### src/rtl/pe_stream_driver.sv
// ---------------------------------------------------------------------------
// pe_stream_driver
//
// Streams operand triples (ifmap, fltr, psum) from a valid/ready source into a
// processing element, one element per transfer, grouped into windows of K
// elements. Each completed window owes one PE result. Results are buffered
// in a small FIFO and drained through a valid/ready sink. A credit check at
// the first element of every window reserves FIFO space for all results
// still in flight, so the FIFO can never overflow.
//
// Optional feature macro: PE_DRV_WATCHDOG_EN
//   Defined   : an 8-bit watchdog runs while draining. If no PE result arrives
//               for 255 cycles it raises the sticky err flag, flushes the
//               FIFO and ends the job.
//   Undefined : no watchdog logic is built and err is tied low.
//
// Parameters
//   DATA_WIDTH      operand width; partial sums are 2*DATA_WIDTH wide
//   FIFO_DEPTH      result FIFO entries (power of two, >= 2)
//
// Ports
//   clk, rst                  clock, synchronous active-high reset
//   start                     job start pulse (honoured in IDLE only)
//   cfg_kernel_size [2:0]     K, elements per window
//   cfg_num_win     [7:0]     N, windows per job
//   busy, done, err           status: not idle, job-complete pulse, watchdog
//   src_valid/src_ready       operand source handshake
//   src_ifmap/fltr/psum       operand triple
//   pe_en                     one pulse per delivered element
//   pe_ifmap/fltr/psum        registered operands to the PE
//   pe_kernel_size  [2:0]     latched K
//   pe_valid, pe_psum_res     PE result strobe and data
//   dst_valid/dst_ready       result sink handshake
//   dst_data, dst_last        result word, marks the Nth result of the job
// ---------------------------------------------------------------------------
module pe_stream_driver #(
  parameter int unsigned DATA_WIDTH = 16,
  parameter int unsigned FIFO_DEPTH = 4
) (
  input  logic                    clk,
  input  logic                    rst,
  input  logic                    start,
  input  logic [2:0]              cfg_kernel_size,
  input  logic [7:0]              cfg_num_win,
  output logic                    busy,
  output logic                    done,
  output logic                    err,
  input  logic                    src_valid,
  output logic                    src_ready,
  input  logic [DATA_WIDTH-1:0]   src_ifmap,
  input  logic [DATA_WIDTH-1:0]   src_fltr,
  input  logic [2*DATA_WIDTH-1:0] src_psum,
  output logic                    pe_en,
  output logic [DATA_WIDTH-1:0]   pe_ifmap,
  output logic [DATA_WIDTH-1:0]   pe_fltr,
  output logic [2*DATA_WIDTH-1:0] pe_psum,
  output logic [2:0]              pe_kernel_size,
  input  logic                    pe_valid,
  input  logic [2*DATA_WIDTH-1:0] pe_psum_res,
  output logic                    dst_valid,
  input  logic                    dst_ready,
  output logic [2*DATA_WIDTH-1:0] dst_data,
  output logic                    dst_last
);

  localparam int unsigned PW = 2 * DATA_WIDTH;
  localparam int unsigned AW = (FIFO_DEPTH > 1) ? $clog2(FIFO_DEPTH) : 1;
  localparam int unsigned CW = $clog2(FIFO_DEPTH + 1);

  typedef enum logic [1:0] {
    IDLE,
    STREAM,
    DRAIN,
    DONE
  } state_t;

  state_t state_q, state_d;

  // Job configuration and progress counters
  logic [2:0]    k_q;
  logic [7:0]    n_q;
  logic [2:0]    elem_cnt_q;
  logic [7:0]    win_cnt_q;
  logic [7:0]    ret_cnt_q;
  logic [7:0]    pop_cnt_q;
  logic [CW-1:0] outst_q;

  // Result FIFO
  logic [PW-1:0] mem [FIFO_DEPTH];
  logic [AW-1:0] wr_ptr_q;
  logic [AW-1:0] rd_ptr_q;
  logic [CW-1:0] count_q;

  // Datapath control
  logic          start_ok;
  logic          cfg_zero;
  logic [CW:0]   credit_sum;
  logic          credit_ok;
  logic          xfer;
  logic          elem_last;
  logic          win_issue;
  logic          win_last;
  logic          res_acc;
  logic          push;
  logic          pop;
  logic [CW-1:0] count_next;
  logic [7:0]    ret_next;
  logic          wd_trip;

  assign start_ok  = (state_q == IDLE) && start;
  assign cfg_zero  = (cfg_kernel_size == 3'd0) || (cfg_num_win == 8'd0);

  // Results already buffered plus results still owed by the PE must leave
  // room for one more window before a new window may begin.
  assign credit_sum = {1'b0, count_q} + {1'b0, outst_q};
  assign credit_ok  = credit_sum < (CW + 1)'(FIFO_DEPTH);

  assign src_ready = (state_q == STREAM) && ((elem_cnt_q != 3'd0) || credit_ok);
  assign xfer      = src_valid && src_ready;
  assign elem_last = (elem_cnt_q == (k_q - 3'd1));
  assign win_issue = xfer && elem_last;
  assign win_last  = win_issue && (win_cnt_q == (n_q - 8'd1));

  // A result strobe is only meaningful while a window is owed.
  assign res_acc    = pe_valid && (outst_q != '0);
  assign push       = res_acc;
  assign pop        = dst_valid && dst_ready;
  assign count_next = count_q + CW'(push) - CW'(pop);
  assign ret_next   = ret_cnt_q + 8'(res_acc);

  // -------------------------------------------------------------------------
  // Optional drain watchdog
  // -------------------------------------------------------------------------
`ifdef PE_DRV_WATCHDOG_EN
  logic [7:0] wd_q;
  logic       err_q;

  // The counter holds at zero outside DRAIN, so DRAIN always starts fresh;
  // the trip fires on the cycle the count would reach 255.
  assign wd_trip = (state_q == DRAIN) && !res_acc && (wd_q == 8'd254);
  assign err     = err_q;

  always_ff @(posedge clk) begin
    if (rst) begin
      wd_q  <= '0;
      err_q <= 1'b0;
    end else begin
      if ((state_q != DRAIN) || res_acc) begin
        wd_q <= '0;
      end else begin
        wd_q <= wd_q + 8'd1;
      end
      if (wd_trip) begin
        err_q <= 1'b1;
      end else if (start_ok) begin
        err_q <= 1'b0;
      end
    end
  end
`else
  assign wd_trip = 1'b0;
  assign err     = 1'b0;
`endif

  // -------------------------------------------------------------------------
  // FSM
  // -------------------------------------------------------------------------
  always_ff @(posedge clk) begin
    if (rst) begin
      state_q <= IDLE;
    end else begin
      state_q <= state_d;
    end
  end

  always_comb begin
    state_d = state_q;
    case (state_q)
      IDLE: begin
        if (start) begin
          state_d = cfg_zero ? DONE : STREAM;
        end
      end
      STREAM: begin
        if (win_last) begin
          state_d = DRAIN;
        end
      end
      DRAIN: begin
        // Finish once every result has arrived and the last word leaves the
        // FIFO this cycle (or it already has).
        if (wd_trip) begin
          state_d = DONE;
        end else if ((ret_next == n_q) && (count_next == '0)) begin
          state_d = DONE;
        end
      end
      DONE: begin
        state_d = IDLE;
      end
      default: begin
        state_d = IDLE;
      end
    endcase
  end

  // -------------------------------------------------------------------------
  // Counters, operand registers and FIFO pointers
  // -------------------------------------------------------------------------
  always_ff @(posedge clk) begin
    if (rst) begin
      k_q        <= '0;
      n_q        <= '0;
      elem_cnt_q <= '0;
      win_cnt_q  <= '0;
      ret_cnt_q  <= '0;
      pop_cnt_q  <= '0;
      outst_q    <= '0;
      wr_ptr_q   <= '0;
      rd_ptr_q   <= '0;
      count_q    <= '0;
      pe_en      <= 1'b0;
      pe_ifmap   <= '0;
      pe_fltr    <= '0;
      pe_psum    <= '0;
    end else begin
      pe_en <= xfer;
      if (xfer) begin
        pe_ifmap   <= src_ifmap;
        pe_fltr    <= src_fltr;
        pe_psum    <= src_psum;
        elem_cnt_q <= elem_last ? '0 : elem_cnt_q + 3'd1;
      end

      if (win_issue) begin
        win_cnt_q <= win_cnt_q + 8'd1;
      end

      if (win_issue && !res_acc) begin
        outst_q <= outst_q + CW'(1);
      end else if (!win_issue && res_acc) begin
        outst_q <= outst_q - CW'(1);
      end

      ret_cnt_q <= ret_next;
      if (pop) begin
        pop_cnt_q <= pop_cnt_q + 8'd1;
      end

      if (wd_trip) begin
        // Abandon the job: drop buffered words and forget owed results.
        outst_q  <= '0;
        wr_ptr_q <= '0;
        rd_ptr_q <= '0;
        count_q  <= '0;
      end else begin
        if (push) begin
          wr_ptr_q <= wr_ptr_q + AW'(1);
        end
        if (pop) begin
          rd_ptr_q <= rd_ptr_q + AW'(1);
        end
        count_q <= count_next;
      end

      if (start_ok) begin
        k_q        <= cfg_kernel_size;
        n_q        <= cfg_num_win;
        elem_cnt_q <= '0;
        win_cnt_q  <= '0;
        ret_cnt_q  <= '0;
        pop_cnt_q  <= '0;
        outst_q    <= '0;
      end
    end
  end

  always_ff @(posedge clk) begin
    if (push && !wd_trip) begin
      mem[wr_ptr_q] <= pe_psum_res;
    end
  end

  // -------------------------------------------------------------------------
  // Outputs
  // -------------------------------------------------------------------------
  assign busy           = (state_q != IDLE);
  assign done           = (state_q == DONE);
  assign pe_kernel_size = k_q;
  assign dst_valid      = (count_q != '0);
  // Head data is masked when empty so the port reads zero after reset.
  assign dst_data       = dst_valid ? mem[rd_ptr_q] : '0;
  // The head is result number pop_cnt_q+1 because order is preserved.
  assign dst_last       = dst_valid && (pop_cnt_q == (n_q - 8'd1));

endmodule

### config.mk
export PLATFORM = asap7
export DESIGN_NAME = pe_stream_driver
export DESIGN_NICKNAME = d
export VERILOG_FILES = /design/src/rtl/pe_stream_driver.sv
export SDC_FILE = /design/constraint.sdc
export NUM_CORES = 1
export LEC_CHECK = 0
export ABC_AREA = 0
export BUFFER_PORTS_ARGS = -buffer_cell BUFx3_ASAP7_75t_R
export CAP_MARGIN = 20
export CORE_MARGIN = 1.2
export CORE_UTILIZATION = 45
export CORNER = BC
export DETAILED_ROUTE_END_ITERATION = 6
export MAX_ROUTING_LAYER = M5
export PLACE_DENSITY = 0.73
export SLEW_MARGIN = 10
export SYNTH_ARGS = -nofsm -noshare
export SYNTH_HDL_FRONTEND = slang
export SYNTH_SLANG_ARGS = --single-unit
### constraint.sdc
# times in ps, capacitances in fF
create_clock -name clk -period 750 [get_ports clk]
set_input_delay 37.5 -clock clk [delete_from_list [all_inputs] [get_ports clk]]
set_output_delay 37.5 -clock clk [all_outputs]
set_load 5 [all_outputs]
==> results of run 1 <==
[cell usage after synthesis, types with 2 or more instances]
cell type  instances  share of area (%)
BUFx2             77                3.4
OR5x1              5               0.35
NOR2x1           141                7.4
NAND2x1           91                4.8
DFFHQNx1         245                 43
BUFx3             15               0.79
OR2x4              2               0.14
NAND3x1            4               0.38
AOI21x1            4               0.28
OA21x2            42                2.6
INVx1            155                4.1
AO21x1           199                 10
AND5x1             2               0.14
NAND2x2            2               0.17
AND3x1            30                1.6
XNOR2x2           31                3.0
BUFx6f             4               0.35
OA211x2          142                9.9
OR2x2              8               0.42
OAI21x1           12               0.84
AND2x2            21                1.1
OR4x1              7               0.43
OR3x2              2               0.12
AOI211x1           2               0.21
AND4x1            10               0.61
OR3x1             16               0.84
XOR2x2            16                1.5
[logic make-up (layout without fill, tap and decap cells)]
| logic type | after synthesis | in the layout |
|---|---|---|
| and+or+nand+nor | 344 | 344 |
| buffers and inverters | 254 | 661 |
| xor gates and xnor gates | 48 | 48 |
| AOI/OAI and AO/OA | 406 | 406 |
| DFF | 245 | 245 |
| adders and majority gates | 1 | 1 |
| other | 1 | 1 |
[final timing paths]
path / from / end / depth (start not counted)
worst max-delay path: state_q[0] / win_cnt_q[5] / 8
worst min-delay path: pe_psum_res[27] / mem[3][27] / 4
worst max register to register: state_q[0] / win_cnt_q[5] / 8
worst min register to register: rd_ptr_q[1] / register / 2
[what timing repair did]
action                                 CTS  global route
setup buffers                            0             0
endpoints found under the hold margin  213            38
hold buffers                           222            13
[sequential cells by signal, summed over array words and instances (netlist names), 3 cells and up, named ones only]
signal          cells
elem_cnt_q          3
pe_kernel_size      3
outst_q             3
pop_cnt_q           8
pe_ifmap           16
count_q             3
win_cnt_q           8
n_q                 8
pe_psum            32
pe_fltr            16
mem               128
ret_cnt_q           8
[area by class of cell]
cell class | count | area [µm²] | area share, %
Timing Repair Buffer | 455 | 36.4 | 17.6
Inverter | 155 | 6.78 | 3.28
Sequential cell | 245 | 71.5 | 34.6
Clock inverter | 1 | 0.0729 | 0.0352
Multi-Input combinational cell | 799 | 80.6 | 39.0
Tap cell | 140 | 4.08 | 1.97
Clock buffer | 50 | 7.38 | 3.57
Tie cell | 1 | 0.0437 | 0.0211
[metrics by stage]
step	worst slack (ps)	power, mW	std cells
2_1_floorplan	436	1.28	1299
5_1_grt	289	1.93	1846
3_3_place_gp	323	1.44	1560
4_1_cts	308	1.88	1833
3_5_place_dp	322	1.44	1560
6_report	308	1.87	1846
[worst max-delay path, delay by kind of cell (launching register included)]
family / cells / cell delay [ps]
flip-flops: 1 / 47
AND/OR/NAND/NOR: 4 / 165
buffers and inverters: 2 / 62
AO/OA/AOI/OAI: 1 / 55
XOR/XNOR: 1 / 28
[power breakdown]
part | switching [mW] | leakage, nW | internal, mW
Combinational | 0.335 | 91.2 | 0.416
Sequential | 0.0761 | 36.4 | 0.627
Clock | 0.176 | 6.24 | 0.243
Total | 0.586 | 134 | 1.29
[metal layers]
layer,track usage (%),vias to the layer above
M5,2.32,0
M4,2.96,153
M1,-,5094
M7,-,-
M3,18.6,635
M2,19.5,6392
M6,-,0
==> qor.txt, run 1 <==
P&R area growth vs syn: 24.0%
Die W: 21.7 µm
Min-Delay Path Class: input port to register
Relative slew slack: 16.7%
Max Freq: 2.26 GHz
Total wire length: 3.54 mm
Post-synthesis xor/xnor area fraction: 4.62%
Diodes inserted: 0
#FFs+latches synth: 245
Async S/R FF share, synth: 0%
Largest family of logic cells by synthesized area: compound AO/OA/AOI/OAI gates
Setup crit start kind: register
Max Transition Viols Final: 0
Final hold violation count: 0
Num Clock Sinks: 245
DR WL M3: 1.72 mm
First-pass GRT wire length: 5.59 mm
Post-synthesis net count: 1413
Finished Core Util: 57.1%
Slowest CP cell: NAND2x2
Worst-path clk slew: 12 ps
Power per cell area: 9050 nW/µm²
Largest net degree at the start of global routing: 69
Clock skew: 5.08 ps
GPL Wtd Cong: 0.587
PortBufs: 217
Slowest cell delay on critical path: 85 ps
Drt initial violations: 216
Adder-Cell Fraction of Synth Area: 0.122%
Most used DFF post-synth: DFFHQNx1
M4 routed WL: 342 µm
Part of the cycle the worst path needs: 59.0%
DP HPWL: 2.15 mm
Area of the die: 469 µm²
Clock Tree Buf Depth: 3
Congestion Overflow GR: 0
Crit path max fanout: 67
Routed M2 length: 1.34 mm
Most frequent cells in the layout: DFFHQNx1, BUFx2, BUFx3
Unrepaired setup endpoints after global routing: false
Placed Instance Area: 182 µm²
Compound-gate portion of the synthesized area: 24.8%
Syn avg cell area: 0.128 µm²
Critical Path AT: 506 ps
Finish-stage setup viols: 0
Hold Worst Slack: 3.91 ps
Pleak: 134 nW
Vias per cell: 6.65
Die H: 21.7 µm
Post-cts repair resize count: 0
Antenna Violating Nets Remaining: 0
Io pins: 219
CTS tree: built
Total Neg Setup Slack: 0 ps
Sequential element share of the synthesized area: 42.8%
WL/cell: 1.92 µm
Starting density of the core: 46.1%
Rows: 70
Total global-route track usage: 11.6%
H-tree depth: 1
Worst-Skew Late Latency: 73 ps
Share of cells above drive strength 1: 45.9%
CP Cell Sequence: INVx1 -> AND3x1 -> BUFx3 -> NAND2x2 -> AO21x2 -> OR5x1 -> XOR2x2 -> AND2x2
Number of global-route vias before repair: 11900
Crit end category: register
CTS Root Cell: BUFx4
Critical Path RT: 814 ps
Fin nets: 1800
Layout fillers: 1719
Ys Warns: 1
Mapped Cells: 1299
Status: finished, final reports clean
DRT Pass-1 Iters: 4
Worst vdd ir: 2750 µV
Flop2flop setup slack: 308 ps
CORE AREA: 362 µm²
Final Instance Area: 207 µm²
Min Tclk post-route: 442 ps
CTS buffer count: 29
Max Cap Viol: 0
Via Count: 12300
Kind of critical path: register to register
Final routed DRC violation total: 0
Synth cell types: 41
Tightest Pin Transition: 267 ps
Top Layer Used: M5
Mapped cell area: 167 µm²
Post-synthesis simple-gate area fraction: 18.8%
Note: power is estimated with default switching activity, not from simulation.
==> inputs of run 2 (changes only) <==
Settings changed: ABC_AREA 0 to 1, PLACE_DENSITY 0.73 to 0.75.
Clock period 750 ps to 375 ps, I/O delays scaled along.
==> qor.txt, run 2 <==
Status: finished, final reports clean
M4 routed WL: 502 µm (+47%)
Hold_buf cts: 343 (+55%)
H-tree depth: 1 (unchanged)
CTS Root Cell: BUFx4
Layout fillers: 1684 (-2.0%)
Largest net degree at the start of global routing: 65 (-5.8%)
Total wire length: 4.44 mm (+25%)
Ys Warns: 1 (unchanged)
Number of global-route vias before repair: 13400 (+13%)
Vias per cell: 6.73 (+1.2%)
Most used DFF post-synth: DFFHQNx1
Min Tclk post-route: 339 ps
Clock skew: 6.14 ps (+1.06 ps)
Unrepaired setup endpoints after global routing: false
Congestion Overflow GR: 0 (unchanged)
Pre-CTS WS: 55.2 ps (-267 ps)
Mapped cell area: 174 µm² (+4.0%)
Beginning of the worst hold path: dst_ready
DRT Pass-1 Iters: 4 (unchanged)
Slowest cell delay on critical path: 67 ps (-17 ps)
Drt initial violations: 225 (+4.2%)
Critical Path RT: 356 ps (-458 ps)
Relative slew slack: 36.7% (+20 points)
Total global-route track usage: 12.9% (+1.3 points)
Area of the die: 486 µm² (+3.6%)
Sequential element share of the synthesized area: 41.2% (-1.7 points)
CORE AREA: 380 µm² (+4.9%)
Kind of critical path: register to output port
Post-CTS setup buffers: 0 (unchanged)
Worst r2r src: count_q[1]
Worst-Skew Late Latency: 75 ps (+2 ps)
Mapped Cells: 1357 (+4.5%)
Most common cell after layout, fill and taps aside: BUFx2
Antenna Violating Nets Remaining: 0 (unchanged)
Final hold violation count: 0 (unchanged)
Worst vdd ir: 5650 µV (+110%)
Share of the synthesized area in the top cell type: 41.2% (-1.7 points)
Async S/R FF share, synth: 0% (unchanged)
Die W: 22.0 µm (+1.8%)
Cell taking the most area after synthesis: DFFHQNx1
Finish-stage setup viols: 0 (unchanged)
Fin nets: 2106 (+17%)
Post-cts repair resize count: 0 (unchanged)
Slowest CP cell: DFFHQNx1
Routed M2 length: 1.58 mm (+18%)
P&R area growth vs syn: 34.3%
Most frequent cells in the layout: BUFx2, OA21x2, DFFHQNx1
CP Cell Sequence: NAND2x2 -> NOR3x2 -> AND3x1 -> XOR2x2 -> OR2x2 -> AND5x1 -> BUFx3
Syn avg cell area: 0.128 µm² (-0.41%)
Max Freq: 2.95 GHz
Part of the cycle the worst path needs: 90.4%
WL/cell: 2.06 µm (+7.3%)
Crit end category: output port
Pleak: 154 nW (+15%)
CTS tree: built
End of the worst hold path: pop_cnt_q[0]
Max Cap Viol: 0 (unchanged)
Worst-path clk slew: 13 ps (about the same)
Post-synthesis net count: 1471 (+4.1%)
Min-Delay Path Class: input port to register
Starting density of the core: 45.7% (-0.37 points)
Tightest Pin Transition: 202 ps (-64.0 ps)
Synth top cells by count: OA21x2, DFFHQNx1, NAND2x1
Largest Register: mem
CTS buffer count: 29 (unchanged)
Total Neg Setup Slack: 0 ps (unchanged)
Worst R2R Path Depth: 15 (+7)
Synth cell types: 35 (-15%)
Crit-path leading delay family: simple AND/OR/NAND/NOR gates
Worst Path Buf+Inv: 1 (-1)
Via Count: 14500 (+18%)
Flop2flop setup slack: 52 ps (-255 ps)
Crit path max fanout: 9 (-87%)
GPL Wtd Cong: 0.602 (+2.5%)
Reg-to-Reg End: state_q[1]
Hold path depth: 7 (+3)
PortBufs: 217 (unchanged)
Critical Path AT: 320 ps (-186 ps)
Setup crit start kind: register
Power per cell area: 19700 nW/µm² (+120%)
Io pins: 219 (unchanged)
Clock Tree Buf Depth: 3 (unchanged)
Share of cells above drive strength 1: 54.1% (+8.2 points)
Top cells by area, synth: DFFHQNx1, OA21x2, NAND2x1
Max Transition Viols Final: 0 (unchanged)
DP HPWL: 2.48 mm (+15%)
#FFs+latches synth: 245 (unchanged)
Most common cell in the netlist: OA21x2
Largest regs: mem: 128 flops, pe_psum: 32 flops
Number of flip-flops in the largest register: 128 (unchanged)
First-pass GRT wire length: 6.45 mm (+15%)
Diodes inserted: 0 (unchanged)
Rows: 72 (+2.9%)
Final worst slack: 36.2 ps (-271 ps)
Die H: 22.0 µm (+1.8%)
DR WL M3: 2.19 mm (+28%)
Final routed DRC violation total: 0 (unchanged)
Num Clock Sinks: 245 (unchanged)
## run 2: cell count changes in the layout (fill, tap and decap cells not counted), sizes merged, moves of 18 or more
cell,previous run,this run
OR3,18,0
AOI21,4,61
NAND2,93,192
OA211,142,1
BUF,505,742
NOR2,142,71
OA21,42,284
OAI21,12,31
XNOR2,32,2
AO21,200,143
## run 2: power by group
part,internal (mW),total [mW],leakage (nW),switching (mW)
Clock,0.498,0.857,6.38,0.359
Sequential,1.34,1.49,35.8,0.146
Combinational,1.09,2.25,111,1.16
Total,2.93,4.60,154,1.66
## run 2: how the worst max path moves through the flow
stage / startpoint / to / slack (ps) / cells after the start
floorplan: outst_q[2] / state_q[0] / 69 / 16
global placement: count_q[1] / state_q[0] / 58 / 15
detailed placement: count_q[1] / state_q[0] / 55 / 15
CTS: n_q[0] / dst_last / 30 / 7
global route: n_q[0] / dst_last / 22 / 8
finish: n_q[0] / dst_last / 36 / 7
## run 2: kinds of logic (layout without fill, tap and decap cells)
| group | Yosys count | count (layout) | share of synthesized area [%] |
|---|---|---|---|
| compound gates | 522 | 522 | 30.3 |
| simple gates | 333 | 333 | 18.4 |
| flops | 245 | 245 | 41.2 |
| buf+inv | 229 | 884 | 7.53 |
| xor+xnor | 26 | 26 | 2.41 |
| fa+ha+maj | 1 | 1 | 0.118 |
| other cells | 1 | 1 | 0.0252 |
## run 2: layout make-up
type,instances,area (µm²),area share (%)
clock buffer,50,7.49,3.22
tie,1,0.0437,0.0188
sequential,245,71.4,30.7
timing repair buffer,692,54.3,23.3
tap,144,4.20,1.80
multi-input combinational,882,89.3,38.3
inverter,141,6.25,2.68
clock inverter,1,0.0729,0.0313
## run 2: per-layer routing
layer	share of wire (%)	GRT usage, %	vias up
M7	0	-	-
M6	0	-	0
M5	3.6	2.23	0
M4	11	4.34	166
M3	49	20.5	879
M2	36	21.2	7749
M1	-	-	5712
## run 2: metrics by stage
stage | hold slack (ps) | utilization, % | instances | power (mW) | cell area, µm²
floorplan | 24.3 | - | 1357 | 3.10 | 174
global placement | 35.7 | 50.6 | 1650 | 3.55 | 192
detailed placement | 35.9 | 50.6 | 1650 | 3.56 | 192
CTS | -35.3 | 59.2 | 2044 | 4.53 | 225
global route | -0.204 | 61.3 | 2156 | 4.73 | 233
finish | 3.09 | 61.3 | 2156 | 4.60 | 233
## run 2: worst min-delay path: stages
cell and delay [ps]:
BUFx2 10, BUFx3 11, BUFx2 12, OAI21x1 10, NOR2x1 10, INVx1 8, AND3x1 11
